## config.mk

```make
export PLATFORM = ihp-sg13g2
export DESIGN_NAME = gtech_idle_timer
export DESIGN_NICKNAME = d
export VERILOG_FILES = /design/src/rtl/gtech_idle_pkg.sv /design/src/rtl/gtech_idle_timer_nor8.sv /design/src/rtl/gtech_idle_timer.sv
export SDC_FILE = /design/constraint.sdc
export NUM_CORES = 1
export LEC_CHECK = 0
export BUFFER_PORTS_ARGS = -buffer_cell sg13g2_buf_2
export CAP_MARGIN = 40
export CORE_ASPECT_RATIO = 1.2
export CORE_MARGIN = 20
export CORE_UTILIZATION = 35
export DETAILED_ROUTE_END_ITERATION = 10
export MAX_ROUTING_LAYER = Metal4
export PLACE_DENSITY = 0.66
export SYNTH_ARGS = -nofsm -noshare
export SYNTH_HDL_FRONTEND = slang
export SYNTH_SLANG_ARGS = --single-unit
export TNS_END_PERCENT = 5
```

## constraint.sdc

```tcl
create_clock -name CP -period 1.6 [get_ports CP]
set_input_delay 0.32 -clock CP [delete_from_list [all_inputs] [get_ports CP]]
set_output_delay 0.32 -clock CP [all_outputs]
set_load 0.01 [all_outputs]
```

## src/rtl/gtech_idle_pkg.sv

```systemverilog
// Shared definitions for the request-line inactivity timer: FSM encoding and
// the default counter width.
package gtech_idle_pkg;

  typedef enum logic [1:0] {
    ST_ACTIVE = 2'b00,
    ST_COUNT  = 2'b01,
    ST_IDLE   = 2'b10
  } state_e;

  localparam int CNT_W_DEF = 8;

endpackage

```

## src/rtl/gtech_idle_timer_nor8.sv

```systemverilog
// 8-input NOR reduction; drives the all-quiet flag from the sampled request lines.
module GTECH_NOR8
  import gtech_idle_pkg::*;
(
  input  logic A,
  input  logic B,
  input  logic C,
  input  logic D,
  input  logic E,
  input  logic F,
  input  logic G,
  input  logic H,
  output logic Z
);

  assign Z = ~(A | B | C | D | E | F | G | H);

endmodule

```

## src/rtl/gtech_idle_timer.sv

```systemverilog
// Registered inactivity detector: asserts IDLE after THRESH consecutive quiet
// cycles on REQ, with one-cycle TIMEOUT (entry) and WAKE (activity exit) pulses.
module gtech_idle_timer
  import gtech_idle_pkg::*;
#(
  parameter int CNT_W = CNT_W_DEF
) (
  input  logic             CP,
  input  logic             CD,
  input  logic [7:0]       REQ,
  input  logic             EN,
  input  logic             CLR,
  input  logic [CNT_W-1:0] THRESH,
  output logic             IDLE,
  output logic             TIMEOUT,
  output logic             WAKE,
  output logic [CNT_W-1:0] CNT
);

  logic [7:0]       req_q;
  logic             quiet;
  state_e           state_q, state_d;
  logic [CNT_W-1:0] cnt_q, cnt_d, nxt;
  logic             idle_q, idle_d;
  logic             timeout_q, timeout_d;
  logic             wake_q, wake_d;
  logic             hit;

  function automatic logic [CNT_W-1:0] sat_inc(input logic [CNT_W-1:0] v);
    return (&v) ? v : v + 1'b1;
  endfunction

  // Sample stage: request lines registered before the zero-detect
  always_ff @(posedge CP or negedge CD) begin
    if (!CD) begin
      req_q <= '0;
    end else begin
      req_q <= REQ;
    end
  end

  GTECH_NOR8 u_nor8 (
    .A (req_q[0]),
    .B (req_q[1]),
    .C (req_q[2]),
    .D (req_q[3]),
    .E (req_q[4]),
    .F (req_q[5]),
    .G (req_q[6]),
    .H (req_q[7]),
    .Z (quiet)
  );

  assign nxt = sat_inc(cnt_q);
  // THRESH of zero disables the timeout; >= tolerates THRESH dropping mid-count
  assign hit = (THRESH != '0) && (nxt >= THRESH);

  always_comb begin
    state_d   = state_q;
    cnt_d     = cnt_q;
    timeout_d = 1'b0;
    wake_d    = 1'b0;
    if (CLR || !EN) begin
      state_d = ST_ACTIVE;
      cnt_d   = '0;
    end else begin
      unique case (state_q)
        ST_ACTIVE: begin
          if (quiet) begin
            cnt_d = nxt;
            if (hit) begin
              state_d   = ST_IDLE;
              timeout_d = 1'b1;
            end else begin
              state_d = ST_COUNT;
            end
          end else begin
            cnt_d = '0;
          end
        end
        ST_COUNT: begin
          if (!quiet) begin
            state_d = ST_ACTIVE;
            cnt_d   = '0;
          end else begin
            cnt_d = nxt;
            if (hit) begin
              state_d   = ST_IDLE;
              timeout_d = 1'b1;
            end
          end
        end
        ST_IDLE: begin
          if (!quiet) begin
            state_d = ST_ACTIVE;
            cnt_d   = '0;
            wake_d  = 1'b1;
          end
        end
        default: begin
          state_d = ST_ACTIVE;
          cnt_d   = '0;
        end
      endcase
    end
    idle_d = (state_d == ST_IDLE);
  end

  // Control stage: FSM, counter and registered outputs
  always_ff @(posedge CP or negedge CD) begin
    if (!CD) begin
      state_q   <= ST_ACTIVE;
      cnt_q     <= '0;
      idle_q    <= 1'b0;
      timeout_q <= 1'b0;
      wake_q    <= 1'b0;
    end else begin
      state_q   <= state_d;
      cnt_q     <= cnt_d;
      idle_q    <= idle_d;
      timeout_q <= timeout_d;
      wake_q    <= wake_d;
    end
  end

  assign IDLE    = idle_q;
  assign TIMEOUT = timeout_q;
  assign WAKE    = wake_q;
  assign CNT     = cnt_q;

endmodule

```

# After elaboration in Yosys (flattened, before gate mapping)
# Index checks and enable logic that the tools add are counted.
[word_totals] input_bits=20 word_cells=45 out_inout_bits=11 register_bits=21
[op_classes] n_eq_ne=4 reduce_logical=7 mux=19 n_addsub=1 order_cmp=1 n_bitwise=7
[ops] cell="$mux W8" count=4
[ops] cell="$pmux W8 S2" count=1
[ops] cell="$mux W2" count=6
[ops] cell="$add A8 B1 Y8 const B" count=1
[ops] cell="$ge A8 B8 Y1" count=1
[ops] cell="$reduce_and A8 Y1" count=1
[ops] cell="$reduce_bool A8 Y1" count=1
[ops] cell="$mux W1" count=7
[ops] cell="$or A1 B1 Y1" count=7
[ops] cell="$pmux W2 S3" count=1
[ops] cell="$eq A2 B2 Y1 const B" count=2
[ops] cell="$ne A3 B2 Y1 const B" count=1
[ops] cell="$eq A2 B1 Y1 const B" count=1
[ops] cell="$logic_not A2 Y1" count=1
[ops] cell="$reduce_or A2 Y1" count=1
[ops] cell="$logic_and A1 B1 Y1" count=1
[ops] cell="$logic_not A1 Y1" count=1
[ops] cell="$logic_or A1 B1 Y1" count=1

# Logic depth before layout (Yosys ltp)
# Gate-level depths: netlist (run 1).
[logic_depth] word_depth=11 mapped_depth=8 depth_no_buf=6

# By module
# A second synthesis (run 1) with hierarchy kept.
[hier_totals] cells_unflattened=141 hier_area_um2=2175.3
[by_module_without_submodules] mod="gtech_idle_timer" area_each_um2=2122.7 seq_area_each_um2=979.8 cells_per_inst=138 instances=1
[by_module_without_submodules] mod="GTECH_NOR8" area_each_um2=52.6 seq_area_each_um2=0.0 cells_per_inst=3 instances=1

# Worst setup path after synthesis (run 1)
# Ideal clock, no wire load.
[synth_path] path_kind="reg-to-reg" startpoint="register cnt_q[4] (netlist: CNT[4])" endpoint="register idle_q (netlist: IDLE)" n_path_buf=2 path_stages_with_launch=9 setup_time_ps=119 t_required_ps=1481 t_arrival_ps=1195 path_slack_ps=286 period_less_slack_ps=1314 path_cell_list="dfrbpq_1 -> buf_8 -> and3_1 -> and3_1 -> buf_2 -> mux2_1 -> nor4_1 -> a221oi_1 -> a21o_1"
[synth_between] elab_chain_cells=9 elab_cells_between_ends=12 classes_between="1 x add/sub; 1 x order compare; 1 x eq/ne; 7 x mux; 2 x reduce/logical"
[synth_rtl] element="from (decl)" line_no="gtech_idle_timer.sv:23" text="logic [CNT_W-1:0] cnt_q, cnt_d, nxt;"
[synth_rtl] element="from (signal assigned)" line_no="gtech_idle_timer.sv:119" text="cnt_q <= cnt_d;"
[synth_rtl] element="$add A8 B1 Y8 or $reduce_and A8 Y1 (tied branches)" line_no="gtech_idle_timer.sv:30" text="return (&v) ? v : v + 1'b1;"
[synth_rtl] element="$mux W8 *" line_no="gtech_idle_timer.sv:30"
[synth_rtl] element="$ge A8 B8 Y1 *" line_no="gtech_idle_timer.sv:56" text="assign hit = (THRESH != '0) && (nxt >= THRESH);"
[synth_rtl] element="$logic_and A1 B1 Y1 *" line_no="gtech_idle_timer.sv:56"
[synth_rtl] element="$mux W2, on equally long branches" line_no="gtech_idle_timer.sv:87, gtech_idle_timer.sv:71"
[synth_rtl] element="$mux W2, on equally long branches" line_no="gtech_idle_timer.sv:82, gtech_idle_timer.sv:69"
[synth_rtl] element="$pmux W2 S3 *" line_no="gtech_idle_timer.sv:67" text="unique case (state_q)"
[synth_rtl] element="$mux W2 *" line_no="gtech_idle_timer.sv:63" text="if (CLR || !EN) begin"
[synth_rtl] element="$eq A2 B2 Y1 *" line_no="gtech_idle_timer.sv:106" text="idle_d = (state_d == ST_IDLE);"
[synth_rtl] element="net idle_d" line_no="gtech_idle_timer.sv:24" text="logic idle_q, idle_d;"
[synth_rtl] element="to (signal assigned)" line_no="gtech_idle_timer.sv:120" text="idle_q <= idle_d;"
[synth_rtl] element="to (decl)" line_no="gtech_idle_timer.sv:24"
# The timed path passes the listed nets; every way through them passes the cells marked *.
# A chain may end at the register's enable or synchronous reset.

# Worst setup path in the final report (run 1)
[layout_path] startpoint="register cnt_q[2] (netlist: CNT[2])" endpoint="register idle_q (netlist: IDLE)"
# Same word-level chain as after synthesis.

==> flow_summary.json, run 1 <==
{
  "finalSetupViolations": 0,
  "synthFlopType": "dfrbpq_1",
  "die_x_um": 111.2,
  "clock_latency_ps": 190,
  "grt_usage": 0.06217,
  "first_iter_violations": 93,
  "irDropWorstVdd_mv": 1.868,
  "antenna_cells": 0,
  "vias_per_cell": 6.191,
  "die_area_mm2": 0.01396,
  "n_tap_cell": 0,
  "layout_commonest_cell": "buf_2",
  "final_cells": 178,
  "place.gp.congestion": 0.6315,
  "p_leak_nw": 207.5,
  "skew_ps": 6.087,
  "cts-resized-gates": 0,
  "fin_hold_ws_ps": 221.0,
  "cellPowerDensity_mw_per_mm2": 382.7,
  "yosysTopAreaCell": "dfrbpq_1",
  "ctsRootBufferMaster": "buf_4",
  "critPathMaxFanout": 7,
  "synth_fp_nets": 158,
  "slew_viol_final": 0,
  "worst_setup_path_end_kind": "flop",
  "first_global_vias": 1053,
  "hold_viol": 0,
  "holdBufCountCts": 0,
  "worst_r2r_path_depth": 7,
  "syn_to_final_growth_pct": 15.49,
  "cts_sinks": 20,
  "fin_util": 0.4366,
  "synth.distinct_cells": 26,
  "worstMarginPinSlew_ps": 268.0,
  "core.rowCount": 21,
  "post-dp-hpwl_um": 3507,
  "drcViolationCount": 0,
  "reg2reg_to": "IDLE$_DFF_PN0_",
  "die_y_um": 125.5,
  "htree_levels": 2,
  "worstPathRequired_ps": 1670,
  "final_cell_mix": "31 x buf_2, 20 x dfrbpq_1, 14 x o21ai_1, 14 x a21oi_1",
  "dr.pass1.iters": 4,
  "status": "completed",
  "io_pins": 31,
  "clk_pin_slew_ps": 40,
  "yosysSeqAreaShare": 0.4596,
  "cts_setup_buffers": 0,
  "start_kind": "flop",
  "clockBufferDepth": 2,
  "rrSetupSlack_ps": 180,
  "cts_tree": "built",
  "slew_headroom": 0.8931,
  "synthTopCellsByArea": "dfrbpq_1 46%, a21oi_1 6.0%, o21ai_1 6.0%",
  "dpl.cell_count": 173,
  "hp-class": "in2reg",
  "portBuffers": 30,
  "netlist_instances": 138,
  "max_stage_delay_ps": 250,
  "cts_buffers": 5,
  "rsz0062_at_grt": "no",
  "hold_start": "REQ[1]",
  "timing.fmax_ghz": 0.7059,
  "wl_um": 4309,
  "timing_worst_setup_path_type": "reg2reg",
  "start_util": 0.3781,
  "drv_cap": 0,
  "grt_overflow": 0,
  "antenna_found_initial": 0,
  "ys_warn_count": 1,
  "hold_path_depth": 1,
  "ant_nets": 0,
  "cp-startpoint": "CNT[2]$_DFFE_PN0P_",
  "coreArea_mm2": 0.005639,
  "syn_avg_cell_area_um2": 15.45,
  "yosys.area.top_type_share": 0.4596,
  "hold_end": "req_q[1]$_DFF_PN0_",
  "tns_ps": 0,
  "period_needed_ps": 1417,
  "path_cells": "buf_1 -> nand3_1 -> buf_1 -> a221oi_1 -> o21ai_1 -> a221oi_1 -> a21o_1",
  "finalNetCount": 200,
  "arrival_ps": 1490,
  "drv_fanout": 0,
  "worstReg2RegStart": "CNT[2]$_DFFE_PN0P_",
  "vias": 1102,
  "synth-seq-cells": 20,
  "drive_gt1_frac": 0.2079,
  "fin_crit_sh": 0.8855,
  "crit_slowest_cell": "a221oi_1",
  "multi_input_area_um2": 988.8,
  "nFillCells": 355,
  "regArea_um2": 979.8,
  "avgRoutedWirePerCell_um": 24.21,
  "grt_pass1_wl_um": 6789,
  "grt_max_degree": 9,
  "synth_area_mm2": 0.002132
}
-- where the power goes --
part           switching, mW  total [mW]  internal, mW
Sequential           0.00148       0.679         0.678
Combinational         0.0222      0.0433        0.0211
Clock                  0.105       0.220         0.115
-- layout make-up --
type / count / area share
timing repair buffer: 42 / 0.1466
clock buffer: 5 / 0.02948
inverter: 11 / 0.02432
multi-input combinational: 100 / 0.4016
sequential: 20 / 0.3979
-- critical path, delay by kind of cell (launching register included) --
kind / cells / cell delay (ps)
compound gates: 4 / 660
buf+inv: 2 / 290
flops: 1 / 240
simple gates: 1 / 120
-- registers in the layout (all words and copies together) (netlist names) --
signal	flops
CNT	8
IDLE	1
TIMEOUT	1
WAKE	1
req_q	8
state_q	1
-- cell families after synthesis --
logic type | share of synthesized area
and+or+nand+nor | 0.2485
AOI/OAI and AO/OA | 0.1897
DFF | 0.4596
buffers and inverters | 0.07660
muxes | 0.02553
-- Yosys cell counts, types with 4 or more instances --
| library cell | number |
|---|---|
| o21ai_1 | 14 |
| nand3_1 | 5 |
| a22oi_1 | 4 |
| inv_1 | 11 |
| nand2_1 | 8 |
| dfrbpq_1 | 20 |
| and2_1 | 5 |
| nor2b_1 | 5 |
| a21oi_1 | 14 |
| nor2_1 | 8 |
| a21o_1 | 5 |
| nor4_1 | 5 |
| nand2b_1 | 7 |
-- worst max path at each step --
stage	endpoint	depth (start not counted)
6_report	IDLE$_DFF_PN0_	7
5_1_grt	IDLE$_DFF_PN0_	6
4_1_cts	IDLE$_DFF_PN0_	7
3_5_place_dp	IDLE$_DFF_PN0_	7
3_3_place_gp	IDLE$_DFF_PN0_	6
2_1_floorplan	IDLE$_DFF_PN0_	8
-- layer usage --
layer | wire (um) | up-vias | global-route usage | part of all wire
Metal1 | - | 583 | - | -
Metal2 | 2417 | 493 | 0.1175 | 0.56
Metal3 | 1804 | 26 | 0.06727 | 0.42
Metal4 | 87 | 0 | 0 | 0.020
Metal5 | 0 | - | - | 0
-- through the flow --
stage / setup WS, ps / power (mW) / area (um^2)
after global routing: 84.11 / 0.9713 / 2462
after floorplan: 286.3 / 0.7005 / 2132
after detailed placement: 189.1 / 0.7303 / 2390
after global placement: 223.5 / 0.7280 / 2390
after CTS: 170.4 / 0.9507 / 2462
final: 183.3 / 0.9423 / 2462
No activity file was read; power rests on OpenSTA's default activity.
==> run 2: changes to the inputs <==
--- a/config.mk
+++ b/config.mk
@@ -12,4 +12,5 @@
 export CORE_UTILIZATION = 35
 export DETAILED_ROUTE_END_ITERATION = 10
+export GPL_TIMING_DRIVEN = 1
 export MAX_ROUTING_LAYER = Metal4
 export PLACE_DENSITY = 0.66
==> constraint.sdc (replaced) <==
create_clock -name CP -period 1.6 [get_ports CP]
set_input_delay 0.08 -clock CP [delete_from_list [all_inputs] [get_ports CP]]
set_output_delay 0.08 -clock CP [all_outputs]
set_load 0.01 [all_outputs]
==> flow_summary.json, run 2 (synthesized netlist as in run 1, its figures left out) <==
{
  "cts_tree": "built",
  "antenna_cells": 0,
  "p_leak_nw": 203.1,
  "timing_worst_setup_path_type": "reg2reg",
  "timing.fmax_ghz": 0.7260,
  "slew_viol_final": 0,
  "clk_pin_slew_ps": 50,
  "cp-startpoint": "CNT[2]$_DFFE_PN0P_",
  "drv_cap": 0,
  "htree_levels": 2,
  "final_cell_mix": "31 x buf_2, 20 x dfrbpq_1, 14 x o21ai_1, 14 x a21oi_1, 11 x inv_1",
  "worstPathRequired_ps": 1660,
  "core.rowCount": 21,
  "grt_pass1_wl_um": 6940,
  "first_iter_violations": 39,
  "clock_latency_ps": 180,
  "worst_setup_path_end_kind": "flop",
  "coreArea_mm2": 0.005639,
  "drcViolationCount": 0,
  "layout_commonest_cell": "buf_2",
  "hold_viol": 0,
  "first_global_vias": 1153,
  "tns_ps": 0,
  "vias_per_cell": 6.022,
  "period_needed_ps": 1377,
  "die_x_um": 111.2,
  "cellPowerDensity_mw_per_mm2": 369.9,
  "avgRoutedWirePerCell_um": 23.46,
  "design_area_mm2": 0.002586,
  "portBuffers": 30,
  "cts-resized-gates": 0,
  "die_y_um": 125.5,
  "critPathMaxFanout": 6,
  "antenna_found_initial": 0,
  "cts_sinks": 20,
  "ctsRootBufferMaster": "buf_4",
  "drv_fanout": 0,
  "skew_ps": 7.993,
  "hp-class": "in2async",
  "die_area_mm2": 0.01396,
  "ant_nets": 0,
  "fin_crit_sh": 0.8608,
  "start_util": 0.3781,
  "nFillCells": 352,
  "cts_setup_buffers": 0,
  "wl_um": 4341,
  "dr.pass1.iters": 4,
  "vias": 1114,
  "cts_buffers": 5,
  "grt_usage": 0.06207,
  "irDropWorstVdd_mv": 1.804,
  "postPlaceCellArea_mm2": 0.002382,
  "slew_headroom": 0.8834,
  "worstMarginPinSlew_ps": 292.3,
  "rsz0062_at_grt": "no",
  "clockBufferDepth": 2,
  "place.gp.congestion": 0.6335,
  "multi_input_area_um2": 988.8,
  "grt_overflow": 0,
  "syn_to_final_growth_pct": 21.28,
  "arrival_ps": 1440,
  "post-dp-hpwl_um": 3388,
  "start_kind": "flop",
  "finalSetupViolations": 0,
  "regArea_um2": 979.8,
  "grt_max_degree": 9,
  "n_tap_cell": 0,
  "finalNetCount": 207,
  "drive_gt1_frac": 0.2000,
  "worstReg2RegStart": "CNT[2]$_DFFE_PN0P_",
  "io_pins": 31,
  "status": "completed"
}
[run 2: path summary, 6_finish.rpt]
path | end | slack (ps) | depth (start not counted)
setup / recovery | IDLE$_DFF_PN0_ | 220 | 6
setup reg to reg | IDLE$_DFF_PN0_ | 220 | 6
hold reg to reg | WAKE$_DFF_PN0_ | 320 | 2
min in group CP | WAKE$_DFF_PN0_ | 180 | 4
hold / removal | CNT[1]$_DFFE_PN0P_ | 110 | 1
max in group asynchronous | req_q[7]$_DFF_PN0_ | 1200 | 2
[run 2: stage by stage]
step	util	total power, mW	instances	setup slack (ps)	hold WS [ps]
2_1_floorplan	-	0.7005	138	286.3	112.2
3_3_place_gp	0.4225	0.7276	172	256.0	172.0
3_5_place_dp	0.4225	0.7298	172	236.1	174.0
4_1_cts	0.4585	0.9578	185	225.8	112.0
5_1_grt	0.4585	0.9789	185	78.26	112.5
6_report	0.4585	0.9564	185	222.7	113.2
[run 2: what timing repair did]
action / 4_1_cts / 5_1_grt
endpoints found under the hold margin: 8 / 0
hold buffers: 8 / 0
endpoints found under the setup margin: 0 / 0
[run 2: layer usage]
layer   global-route usage  vias to the layer above  routed length [um]
Metal1                   -                      594                   -
Metal2              0.1131                      506                2379
Metal3             0.07038                       14                1914
Metal4                   0                        0                  47
Metal5                   -                        -                   0
[run 2: worst max-delay path, stage by stage (launching register included)]
cell	delay, ps
dfrbpq_1	230
and4_1	290
nand2_1	130
nand2b_1	60
nand4_1	120
a221oi_1	270
a21o_1	160
[run 2: layout make-up]
class                   instances  share of cell area
clock buffers                   5             0.02807
inverters                      11             0.02316
multi-input cells             100              0.3825
flip-flops and latches         20              0.3789
repair buffers                 49              0.1874
[run 2: report_power, final]
group / internal, mW / total [mW] / switching [mW]
combinational: 0.0312 / 0.0551 / 0.0238
sequential: 0.677 / 0.679 / 0.00169
clock: 0.115 / 0.222 / 0.107
total: 0.823 / 0.956 / 0.133
==> run 3: changes to the inputs <==
SYNTH_HIERARCHICAL = 1   (was unset)
==> flow_summary.json, run 3 <==
{
  "finalPower_mw": 0.9595,
  "worst_slack_ps": 295.7,
  "cts_buffers": 5,
  "cts_tree": "built",
  "coreArea_mm2": 0.005948,
  "clk_pin_slew_ps": 40,
  "die_y_um": 126.4,
  "drv_cap": 0,
  "metal2Wirelength_um": 2239,
  "holdBufCountCts": 8,
  "post-dp-hpwl_um": 3601,
  "slew_headroom": 0.9036,
  "grt_usage": 0.06435,
  "synth-xor-area-share": 0,
  "worstPathRequired_ps": 1660,
  "grt_max_degree": 9,
  "drive_gt1_frac": 0.2135,
  "synth.distinct_cells": 27,
  "start_kind": "flop",
  "rsz0062_at_grt": "no",
  "syn_to_final_growth_pct": 23.60,
  "die_x_um": 112.0,
  "cellPowerDensity_mw_per_mm2": 356.8,
  "first_global_vias": 1178,
  "io_pins": 31,
  "clock_latency_ps": 190,
  "die_area_mm2": 0.01415,
  "fin_util": 0.4521,
  "synth-seq-cells": 20,
  "metal3_length_um": 2305,
  "status": "completed",
  "synthTopCellsByArea": "dfrbpq_1 45%, a21oi_1 5.4%, o21ai_1 5.4%",
  "irDropWorstVdd_mv": 4.717,
  "synth_comb_area_leader": "simple AND/OR/NAND/NOR gates",
  "ctsRootBufferMaster": "buf_4",
  "synth_fp_nets": 161,
  "path_buf_inv": 1,
  "yosysMostFrequentCell": "dfrbpq_1",
  "dp_slack_ps": 320.6,
  "ant_nets": 0,
  "timing.fmax_ghz": 0.7667,
  "cts_sinks": 20,
  "clockBufferDepth": 2,
  "drcViolationCount": 0,
  "tns_ps": 0,
  "yosysSeqAreaShare": 0.4504,
  "n_tap_cell": 0,
  "skew_ps": 6.354,
  "portBuffers": 30,
  "drv_fanout": 0,
  "antenna_cells": 0,
  "ys_warn_count": 4,
  "nFillCells": 369,
  "yosys.area.top_type_share": 0.4504,
  "first_iter_violations": 103,
  "grt_overflow": 0,
  "hp-class": "in2async",
  "avgRoutedWirePerCell_um": 24.14,
  "synth_commonest_cells": "20 x dfrbpq_1, 13 x a21oi_1, 13 x o21ai_1",
  "cp_top_family": "compound AO/OA/AOI/OAI gates",
  "start_util": 0.3658,
  "syn_avg_cell_area_um2": 15.43,
  "worst_setup_path_end_kind": "flop",
  "final_cell_mix": "30 x buf_2, 20 x dfrbpq_1, 13 x o21ai_1, 13 x a21oi_1, 13 x buf_1",
  "netlist_instances": 141,
  "synthMuxAreaShare": 0.01835,
  "vias": 1175,
  "period_needed_ps": 1304,
  "finalSetupViolations": 0,
  "path_common_cell": "o21ai_1",
  "htree_levels": 2,
  "finalNetCount": 214,
  "wl_um": 4635,
  "cts_setup_buffers": 0,
  "p_leak_nw": 215.2,
  "grt_pass1_wl_um": 7221,
  "max_stage_delay_ps": 240,
  "synth-compound-area-share": 0.2059,
  "vias_per_cell": 6.120,
  "yosys.area_share.simple": 0.2819,
  "path_cells": "buf_1 -> and4_1 -> a21o_1 -> nand4_1 -> a21oi_1 -> o21ai_1 -> o21ai_1",
  "slew_viol_final": 0,
  "cts-resized-gates": 0,
  "layout_commonest_cell": "buf_2",
  "fin_crit_sh": 0.8152,
  "dr.pass1.iters": 4,
  "synth_area_mm2": 0.002175,
  "synthFlopType": "dfrbpq_1",
  "arrival_ps": 1360,
  "hold_viol": 0,
  "yosysTopAreaCell": "dfrbpq_1",
  "antenna_found_initial": 0,
  "timing_worst_setup_path_type": "reg2reg",
  "place.gp.congestion": 0.6484,
  "worstMarginPinSlew_ps": 241.8,
  "critPathMaxFanout": 7,
  "dr_wl_metal4_um": 90,
  "crit_slowest_cell": "dfrbpq_1",
  "core.rowCount": 22
}
==> run 3: cell types whose count changed after synthesis, sizes merged, moves of 2 or more <==
cell / previous run / this run
and2: 5 / 10
nand4: 1 / 4
a21o: 5 / 9
and3: 2 / 0
inv: 11 / 7
or3: 2 / 0
nor2: 8 / 6
nor3: 4 / 1
buf: 7 / 5
or2: 3 / 6
nor2b: 5 / 9
==> run 3: logic make-up (layout without fill, tap and decap cells) <==
kind of cell    Yosys count  count (layout)
flops                    20              20
buf+inv                  12              63
simple gates             64              64
mux                       2               2
compound gates           43              43
==> run 3: worst paths after layout <==
path                                    start                 end  slack (ps)  cells after the start
setup / recovery           CNT[1]$_DFFE_PN0P_      IDLE$_DFF_PN0_         300                      7
max in group asynchronous                  CD  CNT[5]$_DFFE_PN0P_        1190                      2
min in group CP                           CLR      WAKE$_DFF_PN0_         170                      4
hold / removal                             CD  req_q[7]$_DFF_PN0_         110                      1
hold reg to reg            CNT[1]$_DFFE_PN0P_  CNT[1]$_DFFE_PN0P_         380                      2
setup reg to reg           CNT[1]$_DFFE_PN0P_      IDLE$_DFF_PN0_         300                      7
==> run 3: layout make-up <==
class                      instances  area, um^2  share of cell area
sequential                        20       979.8              0.3644
clock buffer                       5       72.58             0.02699
inverter                           7       38.10             0.01417
timing repair buffer              51       497.1              0.1849
multi-input combinational        109        1101              0.4096
==> run 3: report_power, final <==
part / switching, mW / internal, mW
combinational: 0.0258 / 0.0352
sequential: 0.00261 / 0.678
clock: 0.103 / 0.115
total: 0.132 / 0.828
==> run 3: metrics by stage <==
step	hold slack [ps]	cell area, um^2	cells
after floorplan	112.2	2175	141
after global placement	172.2	2486	179
after detailed placement	171.4	2486	179
after CTS	106.8	2689	192
after global routing	109.4	2689	192
final	113.3	2689	192
==> run 3: per-layer routing <==
metal,share of wire,GRT usage,up-vias
Metal1,-,-,622
Metal2,0.48,0.1115,527
Metal4,0.019,0,0
Metal3,0.50,0.07712,26
Metal5,0,-,-
